===== config.mk =====
export PLATFORM = asap7
export DESIGN_NAME = mix_cols_flat
export DESIGN_NICKNAME = d
export VERILOG_FILES = /design/src/rtl/mix_cols_if.sv /design/src/rtl/mix_cols.sv /design/src/flat_wrapper.sv
export SDC_FILE = /design/constraint.sdc
export NUM_CORES = 1
export LEC_CHECK = 0
export ABC_AREA = 1
export BUFFER_PORTS_ARGS = -buffer_cell BUFx2_ASAP7_75t_R
export CAP_MARGIN = 30
export CORE_ASPECT_RATIO = 0.7
export CORE_MARGIN = 1.2
export CORE_UTILIZATION = 40
export CORNER = WC
export DETAILED_ROUTE_END_ITERATION = 7
export PLACE_DENSITY = 0.57
export SLEW_MARGIN = 20
export SYNTH_ARGS = -nofsm -noshare
export SYNTH_HDL_FRONTEND = slang
export SYNTH_SLANG_ARGS = --single-unit

===== constraint.sdc =====
# times in ps, capacitances in fF
create_clock -name clk_in -period 3390 [get_ports clk_in]
set_input_delay 169.5 -clock clk_in [delete_from_list [all_inputs] [get_ports clk_in]]
set_output_delay 169.5 -clock clk_in [all_outputs]
set_load 5 [all_outputs]

===== src/rtl/mix_cols_if.sv =====
// Handshake/data bundle between a mix_cols engine and its requester.
// With MIX_COLS_INV_EN defined the bundle also carries the inverse-mode select inv_in.
interface mix_cols_if;
  logic         start;
  logic [127:0] block_in;
  logic [127:0] result_out;
  logic         valid_out;
  logic         busy;
`ifdef MIX_COLS_INV_EN
  logic         inv_in;

  modport master (output start, block_in, inv_in, input result_out, valid_out, busy);
  modport slave  (input start, block_in, inv_in, output result_out, valid_out, busy);
`else
  modport master (output start, block_in, input result_out, valid_out, busy);
  modport slave  (input start, block_in, output result_out, valid_out, busy);
`endif
endinterface


===== src/rtl/mix_cols.sv =====
// AES MixColumns engine: captures a 128-bit block on start and mixes COLS_PER_CYCLE columns per clock.
// Optional MIX_COLS_INV_EN adds inv_in, selecting the inverse transform on the same datapath.
module mix_cols #(
  parameter int COLS_PER_CYCLE = 1
) (
  input logic      clk_in,
  input logic      rst_in,
  mix_cols_if.slave io
);

  if (COLS_PER_CYCLE != 1 && COLS_PER_CYCLE != 2 && COLS_PER_CYCLE != 4) begin : g_bad_param
    $error("mix_cols: COLS_PER_CYCLE must be 1, 2 or 4");
  end

  typedef enum logic [1:0] {
    IDLE = 2'd0,
    MIX  = 2'd1,
    DONE = 2'd2
  } state_t;

  // For COLS_PER_CYCLE=4 the step truncates to 0, so the counter simply stays at 0.
  localparam logic [1:0] STEP = 2'(COLS_PER_CYCLE);
  localparam logic [1:0] LAST = 2'(4 - COLS_PER_CYCLE);

  state_t       state_q, state_d;
  logic [1:0]   cnt_q, cnt_d;
  logic [127:0] blk_q, blk_d;
  logic [127:0] acc_q, acc_d;
  logic [127:0] res_q, res_d;
  logic         valid_q, valid_d;
  logic         busy_q, busy_d;
  logic         mode_w;

`ifdef MIX_COLS_INV_EN
  logic mode_q, mode_d;
  assign mode_w = mode_q;
`else
  assign mode_w = 1'b0;
`endif

  function automatic logic [7:0] xtime(input logic [7:0] x);
    return {x[6:0], 1'b0} ^ (8'h1b & {8{x[7]}});
  endfunction

  // Column packed with row r at bits [8r +: 8]. Each byte is scaled once into the
  // four coefficient slots (diagonal, +1, +2, +3 rows); inv only changes which multiples feed them.
  function automatic logic [31:0] mix_col(input logic [31:0] a, input logic inv);
    logic [7:0] x1 [4];
    logic [7:0] x2 [4];
    logic [7:0] x4 [4];
    logic [7:0] x8 [4];
    logic [7:0] ce [4];
    logic [7:0] cb [4];
    logic [7:0] cd [4];
    logic [7:0] cn [4];
    logic [31:0] b;
    b = '0;
    for (int i = 0; i < 4; i++) begin
      x1[i] = a[8*i +: 8];
      x2[i] = xtime(x1[i]);
      x4[i] = xtime(x2[i]);
      x8[i] = xtime(x4[i]);
      if (inv) begin
        ce[i] = x8[i] ^ x4[i] ^ x2[i];
        cb[i] = x8[i] ^ x2[i] ^ x1[i];
        cd[i] = x8[i] ^ x4[i] ^ x1[i];
        cn[i] = x8[i] ^ x1[i];
      end else begin
        ce[i] = x2[i];
        cb[i] = x2[i] ^ x1[i];
        cd[i] = x1[i];
        cn[i] = x1[i];
      end
    end
    for (int r = 0; r < 4; r++) begin
      b[8*r +: 8] = ce[r] ^ cb[(r+1)%4] ^ cd[(r+2)%4] ^ cn[(r+3)%4];
    end
    return b;
  endfunction

  logic [127:0] acc_mix;
  logic [1:0]   col_idx;
  logic [31:0]  col_in;
  logic [31:0]  col_out;

  always_comb begin
    acc_mix = acc_q;
    col_idx = '0;
    col_in  = '0;
    col_out = '0;
    for (int j = 0; j < COLS_PER_CYCLE; j++) begin
      col_idx = cnt_q + 2'(j);
      for (int r = 0; r < 4; r++) begin
        col_in[8*r +: 8] = blk_q[32*r + 8*int'(col_idx) +: 8];
      end
      col_out = mix_col(col_in, mode_w);
      for (int r = 0; r < 4; r++) begin
        acc_mix[32*r + 8*int'(col_idx) +: 8] = col_out[8*r +: 8];
      end
    end
  end

  always_comb begin
    state_d = state_q;
    cnt_d   = cnt_q;
    blk_d   = blk_q;
    acc_d   = acc_q;
    res_d   = res_q;
    valid_d = 1'b0;
    busy_d  = 1'b0;
`ifdef MIX_COLS_INV_EN
    mode_d  = mode_q;
`endif
    case (state_q)
      IDLE, DONE: begin
        if (io.start) begin
          blk_d   = io.block_in;
          cnt_d   = '0;
          busy_d  = 1'b1;
          state_d = MIX;
`ifdef MIX_COLS_INV_EN
          mode_d  = io.inv_in;
`endif
        end else begin
          state_d = IDLE;
        end
      end
      MIX: begin
        acc_d = acc_mix;
        cnt_d = cnt_q + STEP;
        if (cnt_q == LAST) begin
          res_d   = acc_mix;
          valid_d = 1'b1;
          state_d = DONE;
        end else begin
          busy_d = 1'b1;
        end
      end
      default: state_d = IDLE;
    endcase
  end

  always_ff @(posedge clk_in or posedge rst_in) begin
    if (rst_in) begin
      state_q <= IDLE;
      cnt_q   <= '0;
      blk_q   <= '0;
      acc_q   <= '0;
      res_q   <= '0;
      valid_q <= 1'b0;
      busy_q  <= 1'b0;
`ifdef MIX_COLS_INV_EN
      mode_q  <= 1'b0;
`endif
    end else begin
      state_q <= state_d;
      cnt_q   <= cnt_d;
      blk_q   <= blk_d;
      acc_q   <= acc_d;
      res_q   <= res_d;
      valid_q <= valid_d;
      busy_q  <= busy_d;
`ifdef MIX_COLS_INV_EN
      mode_q  <= mode_d;
`endif
    end
  end

  assign io.result_out = res_q;
  assign io.valid_out  = valid_q;
  assign io.busy       = busy_q;

endmodule


===== src/flat_wrapper.sv =====
// flat-port wrapper written by rule: the top's interface ports become plain ports
module mix_cols_flat 
#(
  parameter int COLS_PER_CYCLE = 1
)
  (clk_in, rst_in, io_start, io_block_in, io_result_out, io_valid_out, io_busy);
  mix_cols_if io_i ();
  input logic clk_in;
  input logic rst_in;
  input wire logic [$bits(io_i.start)-1:0] io_start;
  input wire logic [$bits(io_i.block_in)-1:0] io_block_in;
  output wire logic [$bits(io_i.result_out)-1:0] io_result_out;
  output wire logic [$bits(io_i.valid_out)-1:0] io_valid_out;
  output wire logic [$bits(io_i.busy)-1:0] io_busy;
  assign io_i.start = io_start;
  assign io_i.block_in = io_block_in;
  assign io_result_out = io_i.result_out;
  assign io_valid_out = io_i.valid_out;
  assign io_busy = io_i.busy;
  mix_cols #(.COLS_PER_CYCLE(COLS_PER_CYCLE)) u_core (.clk_in(clk_in), .rst_in(rst_in), .io(io_i));
endmodule

==> Word level (Yosys, flattened, before mapping) <==
Index checks and enable logic that the tools add are counted.
{ "totals": {"out_inout_bits": 130, "reg_bits": 390, "word_cells": 72} }
{ "classes": {"n_bitwise": 20, "add_sub_neg": 8, "n_reduce_logical": 6, "n_shift": 12, "n_mux": 14, "n_eq_ne": 5} }
{ "ops": {"columns": ["cell", "count"], "rows": [
  ["bitwise mux 128 bit", 4],
  ["variable shift 8 x 33 -> 128 bit, first input constant", 4],
  ["variable part select 8 x 33 -> 128 bit", 4],
  ["variable part select 128 x 32 -> 8 bit", 3],
  ["variable part select 128 x 6 -> 8 bit", 1],
  ["XOR 8 bit", 16],
  ["negator 32 -> 33 bit", 3],
  ["negator 5 -> 33 bit", 1],
  ["XOR 8 x 5 -> 8 bit", 4],
  ["adder 7 x 5 -> 8 bit, first input constant", 2],
  ["one-hot mux 2 bit (2 select lines)", 2],
  ["adder 6 x 5 -> 7 bit, first input constant", 1],
  ["AND reduction 2 bit", 3],
  ["two-way mux 1 bit", 5],
  ["== test 2 bit, second input constant", 2],
  ["two-way mux 2 bit", 2],
  ["adder 2 x 1 -> 2 bit, second input constant", 1],
  ["== test 2 x 1 -> 1 bit, second input constant", 1],
  ["logical NOT 2 bit", 1],
  ["!= test 2 x 1 -> 1 bit, second input constant", 1],
  ["!= test 2 bit, second input constant", 1],
  ["one-hot mux 1 bit (2 select lines)", 1],
  ["nonzero test 2 bit", 1],
  ["OR reduction 2 bit", 1]
]} }

==> Logic depth before layout (Yosys ltp) <==
Gate-level depths: netlist of the first run.
{ "logic_depth": {"depth_word": 12, "depth_mapped": 14} }

==> Least setup slack after synthesis of the first run <==
Ideal clock, no wire load.
{ "synth_path": {"kind": "reg-to-reg", "from": "reg u_core.cnt_q[0]", "to": "reg u_core.acc_q[35]", "path_stages_with_launch": 12, "arrival_ps": 482.0, "required_time_ps": 3352.3, "n_path_buf": 2, "period_less_slack_ps": 519.7, "slack_ps": 2870.3, "path_cell_list": "DFFASRHQNx1 BUFx12f INVx8 BUFx4f NOR2x1 OAI21x1 NAND2x2 XOR2x2 XOR2x2 XOR2x2 AOI21x1 AOI21x1"} }
{ "synth_between": {"elab_chain_len": 12, "elab_cells_between_ends": 43, "cone_classes": "add/sub (7); shift (12); mux (4); bitwise (20)"} }
{ "synth_rtl": {"columns": ["item", "line_no", "source"], "rows": [
  ["start: declaration", "mix_cols.sv:26", "logic [1:0] cnt_q, cnt_d;"],
  ["start signal: assignment", "mix_cols.sv:157", "cnt_q <= cnt_d;"],
  ["adder 6 x 5 -> 7 bit", "mix_cols.sv:94, mix_cols.sv:98", null],
  ["variable part select 128 x 32 -> 8 bit", "mix_cols.sv:94", "col_in[8*r +: 8] = blk_q[32*r + 8*int'(col_idx) +: 8];"],
  ["XOR 8 x 5 -> 8 bit", "mix_cols.sv:42", "return {x[6:0], 1'b0} ^ (8'h1b & {8{x[7]}});"],
  ["XOR 8 bit", "mix_cols.sv:70", "cb[i] = x2[i] ^ x1[i];"],
  ["XOR 8 bit (3 in a row)", "mix_cols.sv:76", "b[8*r +: 8] = ce[r] ^ cb[(r+1)%4] ^ cd[(r+2)%4] ^ cn[(r+3)%4];"],
  ["variable part select 8 x 33 -> 128 bit", "mix_cols.sv:98", "acc_mix[32*r + 8*int'(col_idx) +: 8] = col_out[8*r +: 8];"],
  ["bitwise mux 128 bit (3 in a row)", "mix_cols.sv:98", null],
  ["bitwise mux 128 bit (*)", "mix_cols.sv:98", null],
  ["end signal: assignment", "mix_cols.sv:148", "acc_q <= '0;"],
  ["end signal: assignment", "mix_cols.sv:159", "acc_q <= acc_d;"],
  ["end: declaration", "mix_cols.sv:28", "logic [127:0] acc_q, acc_d;"]
]} }
Every way passes the cells marked *; elsewhere a longest branch is shown, timed or not.
A chain may end at the register's enable or synchronous reset.

==> Final worst setup path of the first run <==
{ "layout_path": {"from": "reg u_core.cnt_q[0]", "to": "reg u_core.acc_q[110]"} }
Same word-level chain as after synthesis.

==> flow_summary.ini, run 1 <==
[status]
outcome = finished clean

[clocking]
clk-insertion-delay-late_ps = 137
clockBufferDepth = 3
cts_tree = built
cts-root-buf = BUFx8
cts.htree.levels = 1
postCtsHoldBufs = 0
cts.repair.resized = 0
cts_setup_buffers = 0
cts_buffers = 22
cts.sinks = 358
cts.clk_slew.worst_paths_ps = 29

[global_route]
grt_first_pass_wirelength_um = 10230
grt_pass1_vias = 17421
overflow = 0
grt_max_degree = 79
grt.total_usage_pct = 9.380

[synth]
synth_cells = 1967
synth-compound-area-share_pct = 20.31
synthesis.area_um2 = 292.2
synth_adder_area_share_pct = 0
yosys_register_bits = 358
synth_comb_area_leader = simple AND/OR/NAND/NOR gates
yosysUniqueCellTypes = 31
synth-xor-area-share_pct = 5.937
yosysWarningCount = 1
synth-simple-area-share_pct = 20.45
ys_seq_area_share_pct = 46.44
syn_avg_cell_area_um2 = 0.1486

[die]
core_um2 = 722.5
fp.dieH_um = 25.01
ios = 261
std_cell_rows = 83
die-width_um = 34.71
start_util_pct = 40.45
die-area_um2 = 868.1

[setup_path]
cp_data_required_time_ps = 3480
r2r_start = u_core.cnt_q[0]
crit_path_end_kind = flip-flop
crit_path_start_kind = flip-flop
critPathLaunch = u_core.cnt_q[0]
r2r-end = u_core.acc_q[110]
critPathArrivalTime_ps = 1069
r2r_cells = 15
crit_fanout = 39
cp_slowest_cell = DFFASRHQNx1
path_class = flip-flop to flip-flop
r2r_slack_ps = 2411
slowest_delay_ps = 137
cp-endpoint = u_core.acc_q[110]
crit_chain = BUFx5 -> INVx8 -> BUFx24 -> NOR2x1 -> BUFx6f -> BUFx16f -> BUFx16f -> AOI22x1 -> NAND2x2 -> XOR2x2 -> INVx2 -> OAI21x1 -> NAND2x1 -> AOI21x1 -> AOI21x1

[timing]
min_period_over_period_pct = 28.88
finalSetupViolations = 0
rsz0062_at_grt = no
clock-skew-final_ps = 16.54
finalCriticalPeriod_ps = 979.2
hold_violations = 0
tns_ps = 0
slew_viol_final = 0
hold_slack_ps = 63.30
fmax_mhz = 1021
slew-limit-headroom_pct = 13.59
worst_pin_slew_ps = 276.5

[finish]
finish.utilization_pct = 46.53
areaGrowthSynthToFinish_pct = 15.02
drive_gt1_share_pct = 23.05
n_fill_cell = 3769
finalNetCount = 2651
diodes = 0

[detailed_routing]
drtIter0Drc = 471
viasPerCell = 6.980
firstDrtPassIters = 4
drc = 0
wl_per_cell_um = 2.500
ant_nets = 0
num_vias = 19139
routed_wirelength_um = 6856

[placement]
io_buffers = 260
place_congestion = 0.5640
dp_hpwl_um = 4925

[job]
cap_violations = 0

[worst_hold_path]
hold_path.class = primary input to flip-flop
## cell families after synthesis
| group | Yosys count |
|---|---|
| compound gates | 544 |
| xor+xnor | 107 |
| simple gates | 656 |
| flops | 358 |
| buf+inv | 301 |
| other cells | 1 |
## cell usage after synthesis (all sizes together)
cell type / n / area share, %
NOR2: 471 / 14
DFFASRHQN: 358 / 46
AOI21: 317 / 13
INV: 177 / 2.7
AO21: 138 / 4.1
BUF: 124 / 4.1
XOR2: 103 / 5.7
AND2: 102 / 3.1
OAI21: 75 / 3.0
NAND2: 65 / 2.4
AND3: 12 / 0.36
OA21: 11 / 0.38
XNOR2: 4 / 0.22
AOI22: 3 / 0.15
NAND3: 3 / 0.16
OR3: 2 / 0.060
NOR3: 1 / 0.055
TIEHI: 1 / 0.015
## registers in the layout (all words and copies together) (netlist names)
signal and count:
u_core.io.valid_out 1, u_core.cnt_q 2, u_core.state_q 2, u_core.io.busy 1, u_core.blk_q 128, u_core.io.result_out 128
u_core.acc_q 96
## cell usage in the layout, fill, tap and decap left out, drive strengths merged, types with 4 or more instances in the layout
cell type / n
AND2: 102
AND3: 12
AO21: 138
AOI21: 317
BUF: 327
DFFASRHQN: 358
INV: 184
NAND2: 65
NOR2: 471
OA21: 11
OAI21: 75
TIEHI: 358
XNOR2: 4
XOR2: 103
## critical path: cells and delay by family (launching register included)
kind	cells	cell delay [ps]
AO/OA/AOI/OAI	4	108
XOR/XNOR	1	58
buffers and inverters	7	408
flip-flops	1	137
AND/OR/NAND/NOR	3	125
## through the flow
stage / cells / setup slack (ps) / cell area [µm²]
finish: 2742 / 2411 / 336.1
floorplan: 2324 / 1470 / 307.9
detailed placement: 2692 / 2501 / 323.8
global placement: 2690 / 2526 / 323.4
global route: 2742 / 2394 / 336.1
CTS: 2730 / 2496 / 332.7
## how the worst min path moves through the flow
stage,from,endpoint,slack [ps],depth (start not counted)
6_report,io_block_in[95],u_core.blk_q[95],63,2
2_1_floorplan,u_core.io.result_out[31],u_core.io.result_out[31],79,1
4_1_cts,io_block_in[28],u_core.blk_q[28],56,2
3_5_place_dp,u_core.io.result_out[31],u_core.io.result_out[31],84,1
3_3_place_gp,u_core.io.result_out[31],u_core.io.result_out[31],83,1
5_1_grt,io_block_in[117],u_core.blk_q[117],54,2
## cell type report
class                      instances  area (µm²)  area share [%]
clock buffer                      31       8.252           2.455
tap                              208       6.065           1.804
clock inverter                     7      0.6707          0.1995
sequential                       358       135.7           40.37
tie                              358       15.66           4.658
multi-input combinational       1307       136.5           40.60
inverter                         177       8.077           2.403
timing repair buffer             296       25.22           7.504
## metal layers
layer	track usage, %	up-vias	routed length (µm)
M4	2.170	225	536
M3	18.67	961	3269
M2	23.27	11049	2822
M6	0	0	0
M7	0	-	0
M1	-	6904	-
M5	1.749	0	228
Power of run 1 is not shown: default switching activity piles up to over one toggle a cycle in this logic, so the estimate is an artifact.
==> inputs of run 2 (changes only) <==
- clock period: 3390 -> 972 ps (I/O delays scaled with it)
==> run 2 against run 1 <==
Compared with the run above: clock-buffer cell count stayed put; global-route usage increased by 0.51 points; core utilization rose by 3.9 points; clock skew shrank 1.5 ps; cell count increased by 14%; register-to-register slack worse by 2200 ps; sequential share of layout area fell by 3.1 points; critical path type unchanged; critical path depth fell by 5; setup slack lost 2200 ps.
==> flow_summary.ini, run 2 (synthesis gave the netlist of run 1 again) <==
[setup_path]
crit_fanout = 33
cp_data_required_time_ps = 1063
slowest_delay_ps = 136
crit_path_end_kind = flip-flop
r2r_cells = 10
crit_chain = BUFx3 -> NOR2x2 -> AOI22x1 -> NAND2x2 -> XOR2x2 -> INVx2 -> OAI21x1 -> NAND2x1 -> AOI21x1 -> AOI21x1
r2r-end = u_core.acc_q[110]
crit_path_start_kind = flip-flop
path_class = flip-flop to flip-flop
path_buf_inv = 2
critPathArrivalTime_ps = 828
r2r_slack_ps = 235
cp_slowest_cell = DFFASRHQNx1
r2r_start = u_core.cnt_q[0]
crit_family = simple AND/OR/NAND/NOR gates
cpMostUsedCell = AOI21x1

[detailed_routing]
highest_layer = M5
routed-wl-m3_um = 3445
routed-wl-m4_um = 544
num_vias = 20880
drtIter0Drc = 364
routed_wirelength_um = 7146
ant_nets = 0
m2_length_um = 2886
wl_per_cell_um = 2.281
viasPerCell = 6.665
firstDrtPassIters = 4
drc = 0

[placement]
io_buffers = 260
dp_hpwl_um = 4985
place_congestion = 0.5560
placed_area_um2 = 323.7
dpl_worst_slack_ps = 238.4

[die]
ios = 261
core_um2 = 722.5
die-area_um2 = 868.1
fp.dieH_um = 25.01
die-width_um = 34.71
start_util_pct = 40.45
std_cell_rows = 83

[global_route]
grt.total_usage_pct = 9.888
grt_first_pass_wirelength_um = 10900
grt_pass1_vias = 19818
grt_max_degree = 88
overflow = 0

[clocking]
clockBufferDepth = 3
cts.clk_slew.worst_paths_ps = 25
postCtsHoldBufs = 386
cts_buffers = 22
cts_setup_buffers = 0
cts_tree = built
cts.sinks = 358
clk-insertion-delay-late_ps = 135
cts-root-buf = BUFx8
cts.htree.levels = 1
cts.repair.resized = 0

[finish]
layout.cell_area.non_filler_um2 = 364.0
diodes = 0
finish.utilization_pct = 50.39
drive_gt1_share_pct = 33.33
layout_common_cells = 656 x BUFx2, 457 x NOR2x1, 358 x DFFASRHQNx1, 358 x TIEHIx1, 317 x AOI21x1
final_common_cell = BUFx2
n_fill_cell = 3822
areaGrowthSynthToFinish_pct = 24.56
finalNetCount = 3040

[timing]
slew-limit-headroom_pct = 21.59
finalCriticalPeriod_ps = 737.4
tns_ps = 0
min_period_over_period_pct = 75.86
slew_viol_final = 0
clock-skew-final_ps = 15.02
rsz0062_at_grt = no
setup_ws_ps = 234.6
finalSetupViolations = 0
fmax_mhz = 1356
hold_violations = 0
worst_pin_slew_ps = 250.9

[status]
outcome = finished clean

[worst_hold_path]
hold_path.class = primary input to asynchronous set/reset pin

[job]
cap_violations = 0
-- run 2: how the worst max path moves through the flow --
stage | start | end | slack (ps) | depth (start not counted)
floorplan | rst_in | u_core.acc_q[0] | 61 | 1
global placement | u_core.cnt_q[1] | u_core.acc_q[80] | 245 | 7
CTS | u_core.cnt_q[1] | u_core.io.result_out[23] | 232 | 7
global route | u_core.cnt_q[0] | u_core.acc_q[110] | 206 | 10
detailed placement | u_core.cnt_q[1] | u_core.io.result_out[80] | 238 | 7
finish | u_core.cnt_q[0] | u_core.acc_q[110] | 235 | 10
-- run 2: routing by layer --
| metal | vias to the layer above | global-route usage, % |
|---|---|---|
| M3 | 1043 | 20.10 |
| M4 | 233 | 2.395 |
| M6 | 0 | 0 |
| M7 | - | 0 |
| M1 | 7686 | - |
| M2 | 11918 | 23.72 |
| M5 | 0 | 2.087 |
-- run 2: worst register-to-register path: cells and delay by family, from the launching register on --
family	cells	stage delay (ps)
xor+xnor	1	59
compound gates	4	135
simple gates	3	220
buf+inv	2	145
flops	1	136
-- run 2: stage by stage --
step	hold WS [ps]	instances
2_1_floorplan	59.20	2324
3_3_place_gp	83.58	2697
3_5_place_dp	84.37	2697
4_1_cts	8.828	3123
5_1_grt	10.92	3133
6_report	13.15	3133
-- run 2: layout make-up --
type | count | area, µm² | area share, %
tie | 358 | 15.66 | 4.302
timing repair buffer | 685 | 52.65 | 14.46
inverter | 177 | 8.092 | 2.223
clock inverter | 9 | 1.006 | 0.2764
clock buffer | 31 | 8.354 | 2.295
sequential | 358 | 135.7 | 37.28
tap | 208 | 6.065 | 1.666
multi-input combinational | 1307 | 136.5 | 37.49
Power of run 2 is left out for the same reason.
==> inputs of run 3 (changes only) <==
- PLACE_DENSITY: 0.57 -> 0.59
- clock period: 972 -> 642 ps (I/O delays scaled with it)
==> run 3 against run 2 <==
Compared with the run above: setup slack worse by 210 ps; routed wire length increased by 0.73%; sequential share of layout area shrank 0.31 points; cell count up 1.3%; sequential cell count unchanged; register-to-register slack worse by 210 ps; global-route usage about the same; final area grew 0.83%; fmax grew 20%; core utilization grew 0.42 points; critical path depth grew 1; largest cell class unchanged; highest routed layer unchanged.
==> flow_summary.ini, run 3 (synthesis gave the netlist of run 1 again) <==
[global_route]
grt_pass1_vias = 19686
grt_first_pass_wirelength_um = 10900
grt.total_usage_pct = 9.866
overflow = 0
grt_max_degree = 96

[finish]
final_common_cell = BUFx2
n_fill_cell = 3799
finish.utilization_pct = 50.81
layout.cell_area.non_filler_um2 = 367.1
multi_input_comb_area_um2 = 136.5
diodes = 0
finalNetCount = 3084
areaGrowthSynthToFinish_pct = 25.60
layout_common_cells = 684 x BUFx2, 456 x NOR2x1, 358 x DFFASRHQNx1, 358 x TIEHIx1, 317 x AOI21x1
drive_gt1_share_pct = 34.29
seqCellArea_um2 = 135.7

[die]
die-area_um2 = 868.1
fp.dieH_um = 25.01
start_util_pct = 40.45
die-width_um = 34.71
std_cell_rows = 83
core_um2 = 722.5
ios = 261

[detailed_routing]
drc = 0
wl_per_cell_um = 2.268
routed_wirelength_um = 7198
ant_nets = 0
num_vias = 21127
routed-wl-m3_um = 3551
highest_layer = M5
drtIter0Drc = 337
m2_length_um = 2915
routed-wl-m4_um = 513
firstDrtPassIters = 4
viasPerCell = 6.656

[setup_path]
r2r_cells = 11
crit_path_end_kind = flip-flop
path_buf_inv = 3
slowest_delay_ps = 100
crit_chain = BUFx6f -> INVx8 -> BUFx6f -> NOR2x1 -> OAI21x1 -> NAND2x1 -> XOR2x2 -> XOR2x2 -> XOR2x2 -> AOI21x1 -> AOI21x1
crit_path_start_kind = flip-flop
r2r_slack_ps = 26
crit_family = XOR/XNOR gates
cp_data_required_time_ps = 730
critPathArrivalTime_ps = 705
r2r-end = u_core.acc_q[76]
cp_slowest_cell = DFFASRHQNx1
critPathLaunch = u_core.cnt_q[0]
path_class = flip-flop to flip-flop
r2r_start = u_core.cnt_q[0]
crit_fanout = 27
cpMostUsedCell = XOR2x2

[worst_hold_path]
hp-start = io_block_in[125]
min_to = u_core.blk_q[125]
hold_path.class = primary input to flip-flop
hold_path_depth = 5

[status]
outcome = finished clean

[timing]
slew-limit-headroom_pct = 26.97
slew_viol_final = 0
finalCriticalPeriod_ps = 616.4
setup_ws_ps = 25.60
clock-skew-final_ps = 14.24
rsz0062_at_grt = no
tns_ps = 0
min_period_over_period_pct = 96.01
fmax_mhz = 1622
worst_pin_slew_ps = 233.7
finalSetupViolations = 0
hold_violations = 0

[placement]
dp_hpwl_um = 5086
place_congestion = 0.5680
io_buffers = 260
placed_area_um2 = 327.9
dpl_worst_slack_ps = 22.55

[clocking]
cts_buffers = 21
cts.clk_slew.worst_paths_ps = 26
cts_tree = built
cts.sinks = 358
cts-root-buf = BUFx8
cts.htree.levels = 1
clockBufferDepth = 3
clk-insertion-delay-late_ps = 133

[job]
cap_violations = 0
## run 3: changes by cell type in the layout (fill, tap and decap cells not counted), sizes merged
cell,before,now
CKINVDC,1,0
BUF,716,760
INV,185,183
## run 3: how the worst max path moves through the flow
stage / slack, ps / cells past startpoint / end
2_1_floorplan: 44 / 1 / u_core.acc_q[0]
3_3_place_gp: 28 / 13 / u_core.acc_q[10]
3_5_place_dp: 23 / 13 / u_core.io.result_out[10]
4_1_cts: 12 / 14 / u_core.acc_q[85]
5_1_grt: 4 / 11 / u_core.acc_q[84]
6_report: 26 / 11 / u_core.acc_q[76]
## run 3: metal layers
layer,global-route usage [%],vias up
M4,1.869,215
M6,0,0
M7,0,-
M5,1.660,0
M3,20.41,1049
M1,-,7771
M2,24.12,12092
## run 3: repair_timing
| action | 4_1_cts | 5_1_grt |
|---|---|---|
| setup endpoints to repair | 0 | 75 |
| setup buffers | 0 | 1 |
| hold buffers | 397 | 1 |
| endpoints found under the hold margin | 198 | 1 |
## run 3: through the flow
stage | std cells | hold slack (ps)
detailed placement | 2733 | 68.68
floorplan | 2324 | 42.70
global route | 3174 | 0.01385
finish | 3174 | 6.315
global placement | 2733 | 68.43
CTS | 3166 | 0.01348
## run 3: area by class of cell
class	instances	area share (%)
Clock buffer	30	2.129
Clock inverter	6	0.1271
Inverter	177	2.224
Multi-Input combinational cell	1307	37.20
Sequential cell	358	36.97
Tap cell	208	1.652
Tie cell	358	4.266
Timing Repair Buffer	730	15.43
## run 3: worst register-to-register path: stages, from the launching register on
cell and delay (ps):
DFFASRHQNx1 100, BUFx6f 43, INVx8 32, BUFx6f 62
NOR2x1 25, OAI21x1 23, NAND2x1 38, XOR2x2 76
XOR2x2 51, XOR2x2 67, AOI21x1 29, AOI21x1 25
Power of run 3 is left out for the same reason.
